### src/rtl/axis_pkt_source.sv
// axis_pkt_source
//
// AXI-Stream master that emits one packet of arithmetic-progression words per
// start request. The first beat carries start_value; each later beat adds
// stride (wrapping mod 2^32). Every output comes straight from a register, so
// there is no combinational path from m00_axis_tready to tvalid/tdata/tlast.
//
// Ports
//   m00_axis_aclk      in   sole clock, rising edge
//   m00_axis_areset    in   synchronous active-high reset
//   start              in   one-cycle request, honoured only while idle
//   pkt_len            in   number of beats (sampled with start); 0 = empty packet
//   start_value        in   payload of the first beat (sampled with start)
//   stride             in   increment between beats (sampled with start)
//   busy               out  high while sending or finishing a packet
//   done               out  one-cycle pulse after the packet completes
//   m00_axis_tdata     out  beat payload
//   m00_axis_tstrb     out  byte strobes, always all ones
//   m00_axis_tvalid    out  beat valid
//   m00_axis_tready    in   downstream accepts the beat
//   m00_axis_tlast     out  final beat of the packet
//
// Optional build: define AXIS_PKT_SOURCE_STATS_EN to add
//   pkt_count          out  packets completed (final handshakes), wraps
//   stall_count        out  cycles with tvalid=1 and tready=0, wraps

module axis_pkt_source #(
    parameter int unsigned C_M00_AXIS_TDATA_WIDTH = 32,
    parameter int unsigned LEN_WIDTH              = 16
) (
    input  logic                                  m00_axis_aclk,
    input  logic                                  m00_axis_areset,
    input  logic                                  start,
    input  logic [LEN_WIDTH-1:0]                  pkt_len,
    input  logic [C_M00_AXIS_TDATA_WIDTH-1:0]     start_value,
    input  logic [C_M00_AXIS_TDATA_WIDTH-1:0]     stride,
    output logic                                  busy,
    output logic                                  done,
    output logic [C_M00_AXIS_TDATA_WIDTH-1:0]     m00_axis_tdata,
    output logic [(C_M00_AXIS_TDATA_WIDTH/8)-1:0] m00_axis_tstrb,
    output logic                                  m00_axis_tvalid,
    input  logic                                  m00_axis_tready,
    output logic                                  m00_axis_tlast
`ifdef AXIS_PKT_SOURCE_STATS_EN
    ,
    output logic [31:0]                           pkt_count,
    output logic [31:0]                           stall_count
`endif
);

    localparam logic [1:0] StIdle = 2'd0;
    localparam logic [1:0] StSend = 2'd1;
    localparam logic [1:0] StDone = 2'd2;

    logic [1:0]                        state_q, state_d;
    logic [C_M00_AXIS_TDATA_WIDTH-1:0] tdata_q, tdata_d;
    logic [C_M00_AXIS_TDATA_WIDTH-1:0] stride_q, stride_d;
    logic [LEN_WIDTH-1:0]              cnt_q, cnt_d;
    logic                              tvalid_q, tvalid_d;
    logic                              tlast_q, tlast_d;
    logic                              done_q, done_d;
    logic                              busy_q, busy_d;
    logic                              handshake;
    logic                              final_beat;

    assign handshake  = tvalid_q && m00_axis_tready;
    assign final_beat = (state_q == StSend) && handshake && (cnt_q == '0);

    always_comb begin
        state_d  = state_q;
        tdata_d  = tdata_q;
        stride_d = stride_q;
        cnt_d    = cnt_q;
        tvalid_d = tvalid_q;
        tlast_d  = tlast_q;
        done_d   = 1'b0;

        case (state_q)
            StIdle: begin
                if (start) begin
                    if (pkt_len != '0) begin
                        state_d  = StSend;
                        tdata_d  = start_value;
                        stride_d = stride;
                        cnt_d    = pkt_len - LEN_WIDTH'(1);
                        tvalid_d = 1'b1;
                        tlast_d  = (pkt_len == LEN_WIDTH'(1));
                    end else begin
                        // Empty packet: enter DONE with the pulse still pending,
                        // so DONE lasts two cycles and done fires on the second.
                        state_d = StDone;
                    end
                end
            end

            StSend: begin
                if (handshake) begin
                    if (cnt_q == '0) begin
                        state_d  = StDone;
                        tvalid_d = 1'b0;
                        tlast_d  = 1'b0;
                        done_d   = 1'b1;
                    end else begin
                        tdata_d = tdata_q + stride_q;
                        cnt_d   = cnt_q - LEN_WIDTH'(1);
                        tlast_d = (cnt_q == LEN_WIDTH'(1));
                    end
                end
            end

            StDone: begin
                if (done_q) begin
                    state_d = StIdle;
                end else begin
                    done_d = 1'b1;
                end
            end

            default: begin
                state_d  = StIdle;
                tvalid_d = 1'b0;
                tlast_d  = 1'b0;
            end
        endcase

        busy_d = (state_d == StSend) || (state_d == StDone);
    end

    always_ff @(posedge m00_axis_aclk) begin
        if (m00_axis_areset) begin
            state_q  <= StIdle;
            tdata_q  <= '0;
            stride_q <= '0;
            cnt_q    <= '0;
            tvalid_q <= 1'b0;
            tlast_q  <= 1'b0;
            done_q   <= 1'b0;
            busy_q   <= 1'b0;
        end else begin
            state_q  <= state_d;
            tdata_q  <= tdata_d;
            stride_q <= stride_d;
            cnt_q    <= cnt_d;
            tvalid_q <= tvalid_d;
            tlast_q  <= tlast_d;
            done_q   <= done_d;
            busy_q   <= busy_d;
        end
    end

    assign busy            = busy_q;
    assign done            = done_q;
    assign m00_axis_tdata  = tdata_q;
    assign m00_axis_tstrb  = '1;
    assign m00_axis_tvalid = tvalid_q;
    assign m00_axis_tlast  = tlast_q;

`ifdef AXIS_PKT_SOURCE_STATS_EN
    logic [31:0] pkt_count_q;
    logic [31:0] stall_count_q;

    always_ff @(posedge m00_axis_aclk) begin
        if (m00_axis_areset) begin
            pkt_count_q   <= '0;
            stall_count_q <= '0;
        end else begin
            if (final_beat) begin
                pkt_count_q <= pkt_count_q + 32'd1;
            end
            if (tvalid_q && !m00_axis_tready) begin
                stall_count_q <= stall_count_q + 32'd1;
            end
        end
    end

    assign pkt_count   = pkt_count_q;
    assign stall_count = stall_count_q;
`else
    // final_beat only feeds the statistics counters.
    logic unused_final_beat;
    assign unused_final_beat = final_beat;
`endif

endmodule

### config.mk
export PLATFORM = ihp-sg13g2
export DESIGN_NAME = axis_pkt_source
export DESIGN_NICKNAME = d
export VERILOG_FILES = /design/src/rtl/axis_pkt_source.sv
export SDC_FILE = /design/constraint.sdc
export NUM_CORES = 1
export LEC_CHECK = 0
export ABC_AREA = 1
export BUFFER_PORTS_ARGS = -buffer_cell sg13g2_buf_2
export CAP_MARGIN = 10
export CORE_MARGIN = 25
export CORE_UTILIZATION = 52
export CTS_CLUSTER_SIZE = 5
export DETAILED_ROUTE_END_ITERATION = 8
export HOLD_SLACK_MARGIN = 0.05
export PLACE_DENSITY_LB_ADDON = 0.3
export SKIP_LAST_GASP = 1
export SLEW_MARGIN = 10
export SYNTH_ARGS = -nofsm -noshare
export SYNTH_HDL_FRONTEND = slang
export SYNTH_SLANG_ARGS = --single-unit
### constraint.sdc
create_clock -name m00_axis_aclk -period 2.13 [get_ports m00_axis_aclk]
set_input_delay 0.1065 -clock m00_axis_aclk [delete_from_list [all_inputs] [get_ports m00_axis_aclk]]
set_output_delay 0.1065 -clock m00_axis_aclk [all_outputs]
set_load 0.1 [all_outputs]
### ihp-sg13g2_excerpts/config.mk
# From ihp-sg13g2/config.mk (excerpt)
# A value set with ?= is a default, which the design's own settings replace.
export DONT_USE_CELLS += \
sg13g2_lgcp_1 \
sg13g2_sighold \
sg13g2_slgcp_1 \
sg13g2_dfrbp_2
export CORE_MARGIN ?= 17.5
export PLACE_DENSITY ?= 0.65
export MIN_ROUTING_LAYER    ?= Metal2
export MAX_ROUTING_LAYER    ?= Metal5
### ihp-sg13g2_excerpts/tech.lef
# From ihp-sg13g2/lef/sg13g2_tech.lef (excerpt)
LAYER Metal1
  TYPE ROUTING ;
  DIRECTION HORIZONTAL ;
  PITCH 0.42 ;
  WIDTH 0.16 ;
END Metal1
LAYER Metal2
  TYPE ROUTING ;
  DIRECTION VERTICAL ;
  PITCH 0.48 ;
  WIDTH 0.20 ;
END Metal2
LAYER Metal3
  TYPE ROUTING ;
  DIRECTION HORIZONTAL ;
  PITCH 0.42 ;
  WIDTH 0.20 ;
END Metal3
LAYER Metal4
  TYPE ROUTING ;
  DIRECTION VERTICAL ;
  PITCH 0.48 ;
  WIDTH 0.20 ;
END Metal4
LAYER Metal5
  TYPE ROUTING ;
  DIRECTION HORIZONTAL ;
  PITCH 0.42 ;
  WIDTH 0.20 ;
END Metal5
# From ihp-sg13g2/lef/sg13g2_stdcell.lef (excerpt)
SITE CoreSite
  CLASS CORE ;
  SIZE 0.48 BY 3.78 ;
END CoreSite
### ihp-sg13g2_excerpts/setRC.tcl
# From ihp-sg13g2/setRC.tcl (excerpt)
# Resistance in kohm and capacitance in pF, per um of wire. Final timing uses extracted values instead.
set_layer_rc -layer Metal2 -resistance 2.53519E-03 -capacitance 1.69121E-04
set_layer_rc -layer Metal3 -resistance 1.54329E-03 -capacitance 1.82832E-04
set_layer_rc -layer Metal4 -resistance 6.31424E-04 -capacitance 1.66454E-04
set_layer_rc -layer Metal5 -resistance 6.84051E-04 -capacitance 8.57431E-05
set_wire_rc -signal -resistance 2.07259E-03 -capacitance 1.73072E-04
set_wire_rc -clock -resistance 2.48603E-03 -capacitance 1.44812E-04
### ihp-sg13g2_excerpts/cells.lib
/* Excerpt of the cell library that the flow read, with its values unchanged. Cells: for some kinds
   of gate, the type with the most instances after synthesis (run 1). Some cells of the worst setup
   path after layout (run 1) are included. Delay tables are given for some arcs of that path. Other
   cells, attributes and tables are omitted. */
/* ihp-sg13g2/lib/sg13g2_stdcell_typ_1p20V_25C.lib */
library (sg13g2_stdcell_typ_1p20V_25C) {
  delay_model : table_lookup;
  capacitive_load_unit (1,pf);
  leakage_power_unit : "1pW";
  time_unit : "1ns";
  voltage_unit : "1V";
  nom_temperature : 25;
  nom_voltage : 1.2;
  operating_conditions (sg13g2_stdcell_typ_1p20V_25C) {
    process : 1;
    temperature : 25;
    voltage : 1.2;
  }
  lu_table_template (TIMING_DELAY_7x7ds1) {
    variable_1 : input_net_transition;
    variable_2 : total_output_net_capacitance;
  }
  cell (sg13g2_a21oi_1) {
    area : 9.072;
    cell_leakage_power : 114.477;
    pin (Y) {
      direction : "output";
      function : "!((A1*A2)+B1)";
      max_capacitance : 0.3;
    }
    pin (A1) {
      direction : "input";
      capacitance : 0.00301392;
    }
    pin (A2) {
      direction : "input";
      capacitance : 0.00304949;
    }
    pin (B1) {
      direction : "input";
      capacitance : 0.00287829;
    }
  }
  cell (sg13g2_dfrbpq_1) {
    area : 48.9888;
    pin (Q) {
      direction : "output";
      function : "IQ";
      max_capacitance : 0.3;
      timing () {
        related_pin : "CLK";
        timing_sense : non_unate;
        timing_type : rising_edge;
        cell_rise (TIMING_DELAY_7x7ds1) {
          index_1 ("0.0186, 0.0966, 0.174, 0.3294, 0.6408, 1.263, 2.5074");
          index_2 ("0.001, 0.0234, 0.039, 0.0648, 0.108, 0.18, 0.3");
          values ( \
            "0.156312, 0.221556, 0.264872, 0.336742, 0.456284, 0.655461, 0.98727", \
            "0.193883, 0.259702, 0.303134, 0.374646, 0.494267, 0.693571, 1.02603", \
            "0.219552, 0.28525, 0.328671, 0.400172, 0.519756, 0.718981, 1.05283", \
            "0.258003, 0.323679, 0.367198, 0.438686, 0.558207, 0.75734, 1.0894", \
            "0.313349, 0.378983, 0.422406, 0.494019, 0.613563, 0.812697, 1.14462", \
            "0.389671, 0.455303, 0.498808, 0.570266, 0.689911, 0.889149, 1.22102", \
            "0.492522, 0.55849, 0.601935, 0.673454, 0.793027, 0.992345, 1.32417" \
          );
        }
      }
    }
    pin (CLK) {
      direction : "input";
      capacitance : 0.00276968;
    }
    pin (D) {
      direction : "input";
      capacitance : 0.00141962;
    }
    pin (RESET_B) {
      direction : "input";
      capacitance : 0.00508666;
    }
    ff (IQ,IQN) {
      clear : "RESET_B'";
      clocked_on : "CLK";
      next_state : "D";
    }
  }
  cell (sg13g2_inv_1) {
    area : 5.4432;
    cell_leakage_power : 63.0032;
    pin (Y) {
      direction : "output";
      function : "!(A)";
      max_capacitance : 0.3;
    }
    pin (A) {
      direction : "input";
      capacitance : 0.00286745;
    }
  }
  cell (sg13g2_nand2_1) {
    area : 7.2576;
    cell_leakage_power : 81.2456;
    pin (Y) {
      direction : "output";
      function : "!(A*B)";
      max_capacitance : 0.3;
    }
    pin (A) {
      direction : "input";
      capacitance : 0.00288593;
    }
    pin (B) {
      direction : "input";
      capacitance : 0.00297812;
    }
  }
  cell (sg13g2_nand2_2) {
    area : 10.8864;
    pin (Y) {
      direction : "output";
      function : "!(A*B)";
      max_capacitance : 0.6;
      timing () {
        related_pin : "A";
        timing_sense : negative_unate;
        timing_type : combinational;
        cell_rise (TIMING_DELAY_7x7ds1) {
          index_1 ("0.0186, 0.0966, 0.174, 0.3294, 0.6408, 1.263, 2.5074");
          index_2 ("0.001, 0.0468, 0.078, 0.1296, 0.216, 0.36, 0.6");
          values ( \
            "0.0204448, 0.0866931, 0.130066, 0.201709, 0.321519, 0.521535, 0.854174", \
            "0.0389719, 0.129352, 0.17423, 0.246253, 0.366263, 0.566894, 0.898911", \
            "0.0479238, 0.162963, 0.213153, 0.287989, 0.408361, 0.608127, 0.94122", \
            "0.0586559, 0.215349, 0.278572, 0.365618, 0.493871, 0.696396, 1.0294", \
            "0.0700427, 0.290943, 0.376267, 0.490198, 0.644725, 0.866484, 1.20814", \
            "0.0791267, 0.387389, 0.510154, 0.665455, 0.870482, 1.14542, 1.53377", \
            "0.0791996, 0.503868, 0.678895, 0.90381, 1.19155, 1.56492, 2.05927" \
          );
        }
      }
    }
    pin (A) {
      direction : "input";
      capacitance : 0.00559162;
    }
    pin (B) {
      direction : "input";
      capacitance : 0.00571313;
    }
  }
  cell (sg13g2_o21ai_1) {
    area : 9.072;
    cell_leakage_power : 126.64;
    pin (Y) {
      direction : "output";
      function : "!((A1+A2)*B1)";
      max_capacitance : 0.3;
      timing () {
        related_pin : "A1";
        timing_sense : negative_unate;
        timing_type : combinational;
        cell_rise (TIMING_DELAY_7x7ds1) {
          index_1 ("0.0186, 0.0966, 0.174, 0.3294, 0.6408, 1.263, 2.5074");
          index_2 ("0.001, 0.0234, 0.039, 0.0648, 0.108, 0.18, 0.3");
          values ( \
            "0.0668415, 0.223627, 0.330984, 0.508018, 0.804765, 1.29807, 2.12143", \
            "0.0953483, 0.256032, 0.363672, 0.540956, 0.837477, 1.33134, 2.15476", \
            "0.113884, 0.283765, 0.391799, 0.569293, 0.86581, 1.36012, 2.18272", \
            "0.14018, 0.334521, 0.447091, 0.626565, 0.923634, 1.41808, 2.24234", \
            "0.177062, 0.419033, 0.545726, 0.737104, 1.04045, 1.5361, 2.35958", \
            "0.230108, 0.545586, 0.69841, 0.92049, 1.25197, 1.76604, 2.59242", \
            "0.311662, 0.729801, 0.929623, 1.20332, 1.59581, 2.17108, 3.04503" \
          );
        }
      }
    }
    pin (A1) {
      direction : "input";
      capacitance : 0.00337155;
    }
    pin (A2) {
      direction : "input";
      capacitance : 0.0033406;
    }
    pin (B1) {
      direction : "input";
      capacitance : 0.00320963;
    }
  }
}
Cells and area after synthesis (run 1), for the excerpt's cell types
Instances and area: nand2_1 (count 126, area of all instances 914.5 µm²); a21oi_1 (count 107, area of all instances 970.7 µm²); inv_1 (count 99, area of all instances 538.9 µm²); o21ai_1 (count 98, area of all instances 889.1 µm²); dfrbpq_1 (count 86, area of all instances 4213.0 µm²); nand2_2 (count 48, area of all instances 522.5 µm²); types not in the excerpt (24) (count 250, area of all instances 2797.7 µm²); total (count 814, area of all instances 10846.3 µm²).

Worst setup path after layout (run 1), arc by arc
Loads are pin plus wire capacitance. Wire resistance can move a delay away from a plain table lookup.

Kind: reg-to-reg. Launch clock arrival: 0.2870 ns.

Arc by arc: dfrbpq_1 (timing arc CLK -> Q, edge in and out rise -> rise, input wire delay 0.0000 ns, input slew 0.0281 ns, fanout 3, load 0.0143 pF, arc delay 0.1995 ns, arrival at the output 0.4865 ns); nor2_2 (timing arc A -> Y, edge in and out rise -> fall, input wire delay 0.0001 ns, input slew 0.0664 ns, fanout 2, load 0.0095 pF, arc delay 0.0530 ns, arrival at the output 0.5397 ns); o21ai_1 (timing arc A1 -> Y, edge in and out fall -> rise, input wire delay 0.0001 ns, input slew 0.0338 ns, fanout 2, load 0.0103 pF, arc delay 0.1380 ns, arrival at the output 0.6778 ns); nand2_2 (timing arc A -> Y, edge in and out rise -> fall, input wire delay 0.0001 ns, input slew 0.1338 ns, fanout 2, load 0.0066 pF, arc delay 0.0707 ns, arrival at the output 0.7486 ns); nand3_1 (timing arc A -> Y, edge in and out fall -> rise, input wire delay 0.0001 ns, input slew 0.0506 ns, fanout 2, load 0.0080 pF, arc delay 0.0576 ns, arrival at the output 0.8062 ns); nand3_1 (timing arc A -> Y, edge in and out rise -> fall, input wire delay 0.0001 ns, input slew 0.0567 ns, fanout 1, load 0.0062 pF, arc delay 0.0893 ns, arrival at the output 0.8956 ns); nand2_2 (timing arc A -> Y, edge in and out fall -> rise, input wire delay 0.0000 ns, input slew 0.0779 ns, fanout 2, load 0.0091 pF, arc delay 0.0496 ns, arrival at the output 0.9452 ns); nand2_2 (timing arc A -> Y, edge in and out rise -> fall, input wire delay 0.0000 ns, input slew 0.0413 ns, fanout 2, load 0.0090 pF, arc delay 0.0524 ns, arrival at the output 0.9976 ns); nand2_2 (timing arc A -> Y, edge in and out fall -> rise, input wire delay 0.0001 ns, input slew 0.0413 ns, fanout 2, load 0.0124 pF, arc delay 0.0439 ns, arrival at the output 1.0416 ns); nand3_1 (timing arc A -> Y, edge in and out rise -> fall, input wire delay 0.0001 ns, input slew 0.0390 ns, fanout 1, load 0.0070 pF, arc delay 0.0877 ns, arrival at the output 1.1294 ns); nand2_2 (timing arc A -> Y, edge in and out fall -> rise, input wire delay 0.0001 ns, input slew 0.0844 ns, fanout 2, load 0.0096 pF, arc delay 0.0523 ns, arrival at the output 1.1818 ns); nand2_2 (timing arc A -> Y, edge in and out rise -> fall, input wire delay 0.0001 ns, input slew 0.0408 ns, fanout 1, load 0.0064 pF, arc delay 0.0462 ns, arrival at the output 1.2280 ns); (+14 left out); nand2_2 (timing arc A -> Y, edge in and out fall -> rise, input wire delay 0.0000 ns, input slew 0.0364 ns, fanout 2, load 0.0127 pF, arc delay 0.0430 ns, arrival at the output 1.8911 ns); nand2_2 (timing arc A -> Y, edge in and out rise -> fall, input wire delay 0.0002 ns, input slew 0.0456 ns, fanout 1, load 0.0062 pF, arc delay 0.0472 ns, arrival at the output 1.9384 ns); nand2_2 (timing arc A -> Y, edge in and out fall -> rise, input wire delay 0.0000 ns, input slew 0.0365 ns, fanout 2, load 0.0100 pF, arc delay 0.0388 ns, arrival at the output 1.9772 ns); nand2_2 (timing arc A -> Y, edge in and out rise -> fall, input wire delay 0.0001 ns, input slew 0.0402 ns, fanout 1, load 0.0066 pF, arc delay 0.0464 ns, arrival at the output 2.0238 ns); nand2_2 (timing arc A -> Y, edge in and out fall -> rise, input wire delay 0.0001 ns, input slew 0.0379 ns, fanout 2, load 0.0066 pF, arc delay 0.0338 ns, arrival at the output 2.0577 ns); nand3_1 (timing arc A -> Y, edge in and out rise -> fall, input wire delay 0.0000 ns, input slew 0.0280 ns, fanout 2, load 0.0097 pF, arc delay 0.1006 ns, arrival at the output 2.1583 ns); nand2_2 (timing arc B -> Y, edge in and out fall -> rise, input wire delay 0.0001 ns, input slew 0.1102 ns, fanout 2, load 0.0105 pF, arc delay 0.0693 ns, arrival at the output 2.2277 ns); nand2_2 (timing arc A -> Y, edge in and out rise -> fall, input wire delay 0.0001 ns, input slew 0.0499 ns, fanout 1, load 0.0069 pF, arc delay 0.0502 ns, arrival at the output 2.2780 ns); nand2_2 (timing arc A -> Y, edge in and out fall -> rise, input wire delay 0.0001 ns, input slew 0.0375 ns, fanout 1, load 0.0042 pF, arc delay 0.0301 ns, arrival at the output 2.3082 ns); nand3_1 (timing arc A -> Y, edge in and out rise -> fall, input wire delay 0.0000 ns, input slew 0.0379 ns, fanout 1, load 0.0060 pF, arc delay 0.0816 ns, arrival at the output 2.3898 ns); nand2_2 (timing arc A -> Y, edge in and out fall -> rise, input wire delay 0.0000 ns, input slew 0.0823 ns, fanout 1, load 0.0066 pF, arc delay 0.0461 ns, arrival at the output 2.4359 ns); a21oi_2 (timing arc A1 -> Y, edge in and out rise -> fall, input wire delay 0.0000 ns, input slew 0.0388 ns, fanout 1, load 0.0020 pF, arc delay 0.0455 ns, arrival at the output 2.4814 ns).

Arrival time: 2.4814 ns. Required time: 2.2988 ns. Slack: -0.1826 ns.

==> impl_metrics.yaml, run 1 <==
drt:
  num_vias: 6278
  wire_per_inst_um: 21.15
  vias_per_cell: 5.201
  wl_um: 25520
  drt_iter0_drc: 263
  drt_pass1_iterations: 4
  drc_errors: 0
  ant_nets: 0
timing:
  min_period_ps: 2313
  post-route-period-util_pct: 108.6
  finalWorstSetupSlack_ps: -182.6
  clock-skew-final_ps: 13.99
  hold_viol: 0
  rsz0062_at_grt: "yes"
  maxSlewHeadroom_pct: 88.82
  fmax_ghz: 0.4324
  drv_fanout: 1
  holdWs_ps: 69.11
  tightest_slew_ps: 280.3
  setup_viol: 9
  finalMaxSlewViolations: 0
hold_path:
  min_path_type: "in -> reg"
  hold_end: "m00_axis_tdata[0]$_SDFFE_PP0P_"
  holdCritStartpoint: "start_value[0]"
  worstHoldPathCells: 3
setup_path:
  r2r_slack_ps: -180
  worst-endpoint-required_ps: 2300
  setup.worst_path.start_class: "flip-flop"
  path_max_fanout: 3
  worst_r2r_endpoint: "m00_axis_tdata[31]$_SDFFE_PP0P_"
  critical_path.top_delay_family: "simple AND/OR/NAND/NOR gates"
  reg2reg_from: "stride_q[1]$_SDFFE_PP0P_"
  crit_arrival_ps: 2480
  critPathKind: "reg -> reg"
  crit_start: "stride_q[1]$_SDFFE_PP0P_"
  rr_worst_depth: 37
  cpMostUsedCell: "nand2_2"
  end_kind: "flip-flop"
  critPathSlowestCell: "dfrbpq_1"
  cp.buffers_inverters: 0
  max_stage_delay_ps: 200
floorplanning:
  rows: 37
  initial_core_util_pct: 54.04
  io_pins: 124
  nWellTaps: 0
  coreArea_um2: 20070
  chipWidth_um: 194.4
  die_h_um: 194.4
  die_area_um2: 37800
synth:
  syn_inst: 814
  synth_top_area_share_pct: 38.84
  synthTopCellsByCount: "nand2_1 (126), a21oi_1 (107), inv_1 (99)"
  yosysMostFrequentCell: "nand2_1"
  ys.flop_type: "dfrbpq_1"
  synth_cell_types: 30
  syn_avg_cell_area_um2: 13.32
  synth.cell_area_um2: 10850
  ys_seq_area_share_pct: 38.84
  synth-seq-cells: 86
  yosys.area.top_type: "dfrbpq_1"
  synth_area_leaders: "dfrbpq_1 (39%), a21oi_1 (8.9%), nand2_1 (8.4%)"
  yosys_warnings: 1
place:
  gp_congestion: 0.5149
  pre_cts_slack_ps: -261.5
  port-buffer-count: 119
  dp_hpwl_um: 19600
power_and_ir_drop:
  power_density_nw_per_um2: 459.4
  ir_worst_vdd_v: 0.01156
  leakagePower_nw: 432.3
  total_power_mw: 6.853
cts:
  clkTransAtPathRegs_ps: 30
  clkSinkCount: 86
  cts_max_level: 4
  numCtsBuffers: 17
  ctsRootBufferMaster: "buf_8"
  clock_latency_ps: 300
  cts_tree: "done"
  clockBufferDepth: 2
global_route:
  grt_pass1_vias: 6585
  grt_pass1_wl_um: 41030
  grt_overflow: 0
  antenna_found_initial: 0
  grt_util_all_layers_pct: 9.125
  grt_max_degree: 17
outcome:
  status: "finished, violations left"
  violations: "max-fanout violations, negative setup slack"
finish:
  drive_gt1_share_pct: 20.80
  area_growth_pct: 37.52
  fillers: 936
  antennaDiodeCount: 0
  final_nets: 1278
  fin_util_pct: 74.31
run:
  max_cap_viol_count: 0
-- placed cells by master (no fill, tap or decap), drive strengths merged --
cell,synthesis,final
a21o,25,25
a21oi,110,110
a221oi,8,8
a22oi,4,4
and2,1,1
buf,40,297
dfrbpq,86,86
dlygate4sd3,0,37
inv,104,114
nand2,174,174
nand2b,26,26
nand3,18,18
nand4,2,2
nor2,67,67
nor2b,5,5
nor3,2,2
nor4,8,8
o21ai,98,98
tiehi,1,90
xnor2,12,12
xor2,23,23
-- power by group --
part	internal, mW	switching (mW)	total [mW]
Clock	1.16	0.533	1.70
Sequential	2.63	0.164	2.79
Combinational	0.868	1.50	2.36
-- tightest hold or removal path: stages --
cell,delay (ps)
buf_2,70
o21ai_1,90
a21oi_1,60
-- sequential cells by signal, indices dropped and copies added (netlist names) --
register / flops
busy: 1
cnt_q: 16
done: 1
m00_axis_tdata: 32
m00_axis_tlast: 1
m00_axis_tvalid: 1
state_q: 2
stride_q: 32
-- worst max-delay path by stage --
stage,cells past startpoint,to
4_1_cts,37,m00_axis_tdata[31]$_SDFFE_PP0P_
2_1_floorplan,37,m00_axis_tdata[31]$_SDFFE_PP0P_
6_report,37,m00_axis_tdata[31]$_SDFFE_PP0P_
5_1_grt,37,m00_axis_tdata[31]$_SDFFE_PP0P_
3_3_place_gp,37,m00_axis_tdata[31]$_SDFFE_PP0P_
3_5_place_dp,25,stride_q[15]$_SDFFE_PP0P_
-- kinds of logic (layout without fill, tap and decap cells) --
group / after synthesis / count (layout) / synth area share [%]
AOI/OAI and AO/OA: 245 / 245 / 21.95
buffers and inverters: 144 / 448 / 10.92
xor gates and xnor gates: 35 / 35 / 4.684
other: 1 / 90 / 0.06691
DFF: 86 / 86 / 38.84
and+or+nand+nor: 303 / 303 / 23.54
-- per-layer routing --
| layer | track usage (%) | up-vias | routed length (um) |
|---|---|---|---|
| Metal1 | - | 3391 | - |
| Metal2 | 22.87 | 2755 | 13940 |
| Metal3 | 13.98 | 132 | 10710 |
| Metal4 | 0.6882 | 0 | 866 |
| Metal5 | 0 | - | 0 |
-- layout make-up --
class	count	area, um^2	area share (%)
inverter	104	589.7	3.953
sequential	86	4224	28.32
clock inverter	10	54.43	0.3649
tie	90	653.2	4.379
clock buffer	22	785.6	5.267
timing repair buffer	312	3101	20.79
multi-input combinational	583	5509	36.93
-- stage by stage --
stage,instance area (um^2),std cells,setup TNS (ps)
after floorplan,11510,903,-1049
after global placement,13100,1097,-1731
after global routing,14920,1207,-3169
final,14920,1207,-895.9
after detailed placement,13110,1098,-4830
after CTS,14850,1208,-934.1
-- timing repair --
action | 4_1_cts | 5_1_grt
gates cloned | 0 | 0
endpoints found under the setup margin | 8 | 62
hold buffers | 37 | 0
gates resized for setup | 1 | 18
hold endpoints to repair | 37 | 0
pin swaps | 5 | 4
setup buffers | 41 | 12
Note: power is estimated with default switching activity, not from simulation.
==> run 2, diff against run 1 <==
CORE_UTILIZATION = 62   (was 52)
clock period = 2.7 ns   (was 2.13 ns; I/O delays follow)
==> run 2 against run 1 <==
- the run ends with max-fanout violations unresolved
- register-to-register slack better by 380 ps
- clock-buffer cell count down 5
- non-clock buffer count decreased by 91
- critical path depth decreased by 1
- clock skew down 9.3 ps
- flip-flop and latch count stayed put
- first-iteration DRC count is 15% higher
- highest routed layer is now Metal5
- worst hold slack better by 30 ps
- critical endpoint unchanged
- maximum frequency fell by 7.6%
- setup slack improved by 380 ps
- routed wire length is 7.6% lower
- critical path type unchanged
==> impl_metrics.yaml, run 2 (synthesized netlist as in run 1, its figures left out) <==
drt:
  wl_um: 23570
  num_vias: 5980
  vias_per_cell: 5.383
  ant_nets: 0
  wire_per_inst_um: 21.22
  drt_pass1_iterations: 4
  drc_errors: 0
  drt_iter0_drc: 303
timing:
  setup_viol: 0
  clock-skew-final_ps: 4.672
  post-route-period-util_pct: 92.71
  fmax_ghz: 0.3995
  min_period_ps: 2503
  maxSlewHeadroom_pct: 88.33
  drv_fanout: 1
  hold_viol: 0
  finalMaxSlewViolations: 0
  tightest_slew_ps: 292.7
  finalWorstSetupSlack_ps: 196.7
power_and_ir_drop:
  switching_share_pct: 34.17
  power.share.clock_pct: 17.3
  pwr-share-seq_pct: 47.4
  net-switching-power_mw: 1.584
  ir_worst_vdd_v: 0.009363
  power_density_nw_per_um2: 341.8
  total_power_mw: 4.635
  combPwrFrac_pct: 35.3
  leakagePower_nw: 297.5
  p_int_mw: 3.051
setup_path:
  r2r_slack_ps: 200
  path_max_fanout: 4
  setup.worst_path.start_class: "flip-flop"
  critPathKind: "reg -> reg"
  max_stage_delay_ps: 210
  crit_arrival_ps: 2710
  reg2reg_from: "m00_axis_tdata[0]$_SDFFE_PP0P_"
  rr_worst_depth: 36
  worst-endpoint-required_ps: 2900
  cpMostUsedCell: "nand2_2"
  critPathSlowestCell: "dfrbpq_2"
  worst_r2r_endpoint: "m00_axis_tdata[31]$_SDFFE_PP0P_"
  end_kind: "flip-flop"
hold_path:
  worstHoldPathCells: 5
  min_path_type: "in -> reg"
  hold_end: "m00_axis_tdata[31]$_SDFFE_PP0P_"
  holdCritStartpoint: "start_value[31]"
global_route:
  metal3_usage_pct: 14.42
  grt_pass1_wl_um: 37670
  use_metal4_pct: 0.1072
  antenna_found_initial: 0
  grt_pass1_vias: 6031
  grt_max_degree: 17
  grt_overflow: 0
  grt_busiest_layer: "Metal2"
  grt_util_all_layers_pct: 9.620
  metal2_usage_pct: 25.16
cts:
  clockBufferDepth: 2
  clkSinkCount: 86
  ctsRootBufferMaster: "buf_4"
  clock_latency_ps: 330
  numCtsBuffers: 17
  clkTransAtPathRegs_ps: 30
  cts_tree: "done"
  cts_max_level: 4
finish:
  mostFrequentLayoutCells: "nand2_1 (126), buf_2 (122), inv_1 (109), a21oi_1 (107), o21ai_1 (98)"
  fillers: 743
  antennaDiodeCount: 0
  final_nets: 1187
  drive_gt1_share_pct: 18.81
  final_common_cell: "nand2_1"
  area_growth_pct: 25.01
  finalNonFillerCells: 1111
  fin_util_pct: 80.22
floorplanning:
  chipWidth_um: 182.3
  rows: 34
  die_h_um: 182.3
  coreArea_um2: 16900
  nWellTaps: 0
  die_area_um2: 33220
  initial_core_util_pct: 64.17
  io_pins: 124
place:
  pre_cts_slack_ps: 134.6
  dp_hpwl_um: 18330
  gp_congestion: 0.5348
  placedCellCount: 1037
  port-buffer-count: 119
outcome:
  violations: "max-fanout violations"
  status: "finished, violations left"
run:
  max_cap_viol_count: 0
==> run 2: cell types whose count changed in the layout (fill, tap and decap cells not counted), sizes merged <==
cell / delta
buf: -102
dlygate4sd3: +6
==> run 2: timing repair <==
action | 4_1_cts | 5_1_grt
setup endpoints to repair | 0 | 4
setup buffers | 0 | 4
gates resized for setup | 0 | 2
hold buffers | 42 | 1
endpoints found under the hold margin | 44 | 1
==> run 2: through the flow <==
step	hold slack (ps)	instance area (um^2)	setup TNS [ps]
2_1_floorplan	254.6	11490	0
3_3_place_gp	289.0	12380	0
3_5_place_dp	293.1	12380	0
4_1_cts	60.17	13510	0
5_1_grt	78.50	13560	-26.25
6_report	98.69	13560	0
==> run 2: critical path: cells and delay by family (launching register included) <==
family | cells | cell delay, ps
flip-flops | 1 | 210
AO/OA/AOI/OAI | 2 | 200
AND/OR/NAND/NOR | 34 | 2010
==> run 2: power by group through the flow <==
| stage | Clock [mW] | Combinational, mW | Sequential [mW] |
|---|---|---|---|
| CTS | 0.814 | 1.62 | 2.20 |
| finish | 0.800 | 1.64 | 2.20 |
| global placement | 0 | 1.55 | 2.21 |
| detailed placement | 0 | 1.57 | 2.21 |
| global route | 0.869 | 1.80 | 2.22 |
| floorplan | 0 | 0.979 | 2.53 |
==> run 2: layer usage <==
layer / up-vias / wire [um]
Metal1: 3208 / -
Metal2: 2629 / 12960
Metal3: 141 / 9807
Metal4: 2 / 803
Metal5: - / 7
==> run 2: cell type report <==
cell class                 instances  area [um^2]  area share [%]
tie                               90        653.2           4.817
timing repair buffer             221         2215           16.34
clock buffer                      17        391.9           2.890
clock inverter                    10        54.43          0.4014
sequential                        86         4217           31.10
multi-input combinational        583         5441           40.13
inverter                         104        586.1           4.322
==> run 2: worst max-delay path by stage <==
stage                                       to                            from  slack [ps]  depth (start not counted)
6_report       m00_axis_tdata[31]$_SDFFE_PP0P_  m00_axis_tdata[0]$_SDFFE_PP0P_         200                         36
5_1_grt        m00_axis_tdata[31]$_SDFFE_PP0P_  m00_axis_tdata[0]$_SDFFE_PP0P_         -20                         36
4_1_cts        m00_axis_tdata[31]$_SDFFE_PP0P_  m00_axis_tdata[0]$_SDFFE_PP0P_         120                         36
3_5_place_dp   m00_axis_tdata[12]$_SDFFE_PP0P_                      pkt_len[6]         130                         27
3_3_place_gp   m00_axis_tdata[31]$_SDFFE_PP0P_  m00_axis_tdata[0]$_SDFFE_PP0P_         270                         37
2_1_floorplan  m00_axis_tdata[31]$_SDFFE_PP0P_  m00_axis_tdata[0]$_SDFFE_PP0P_         120                         37
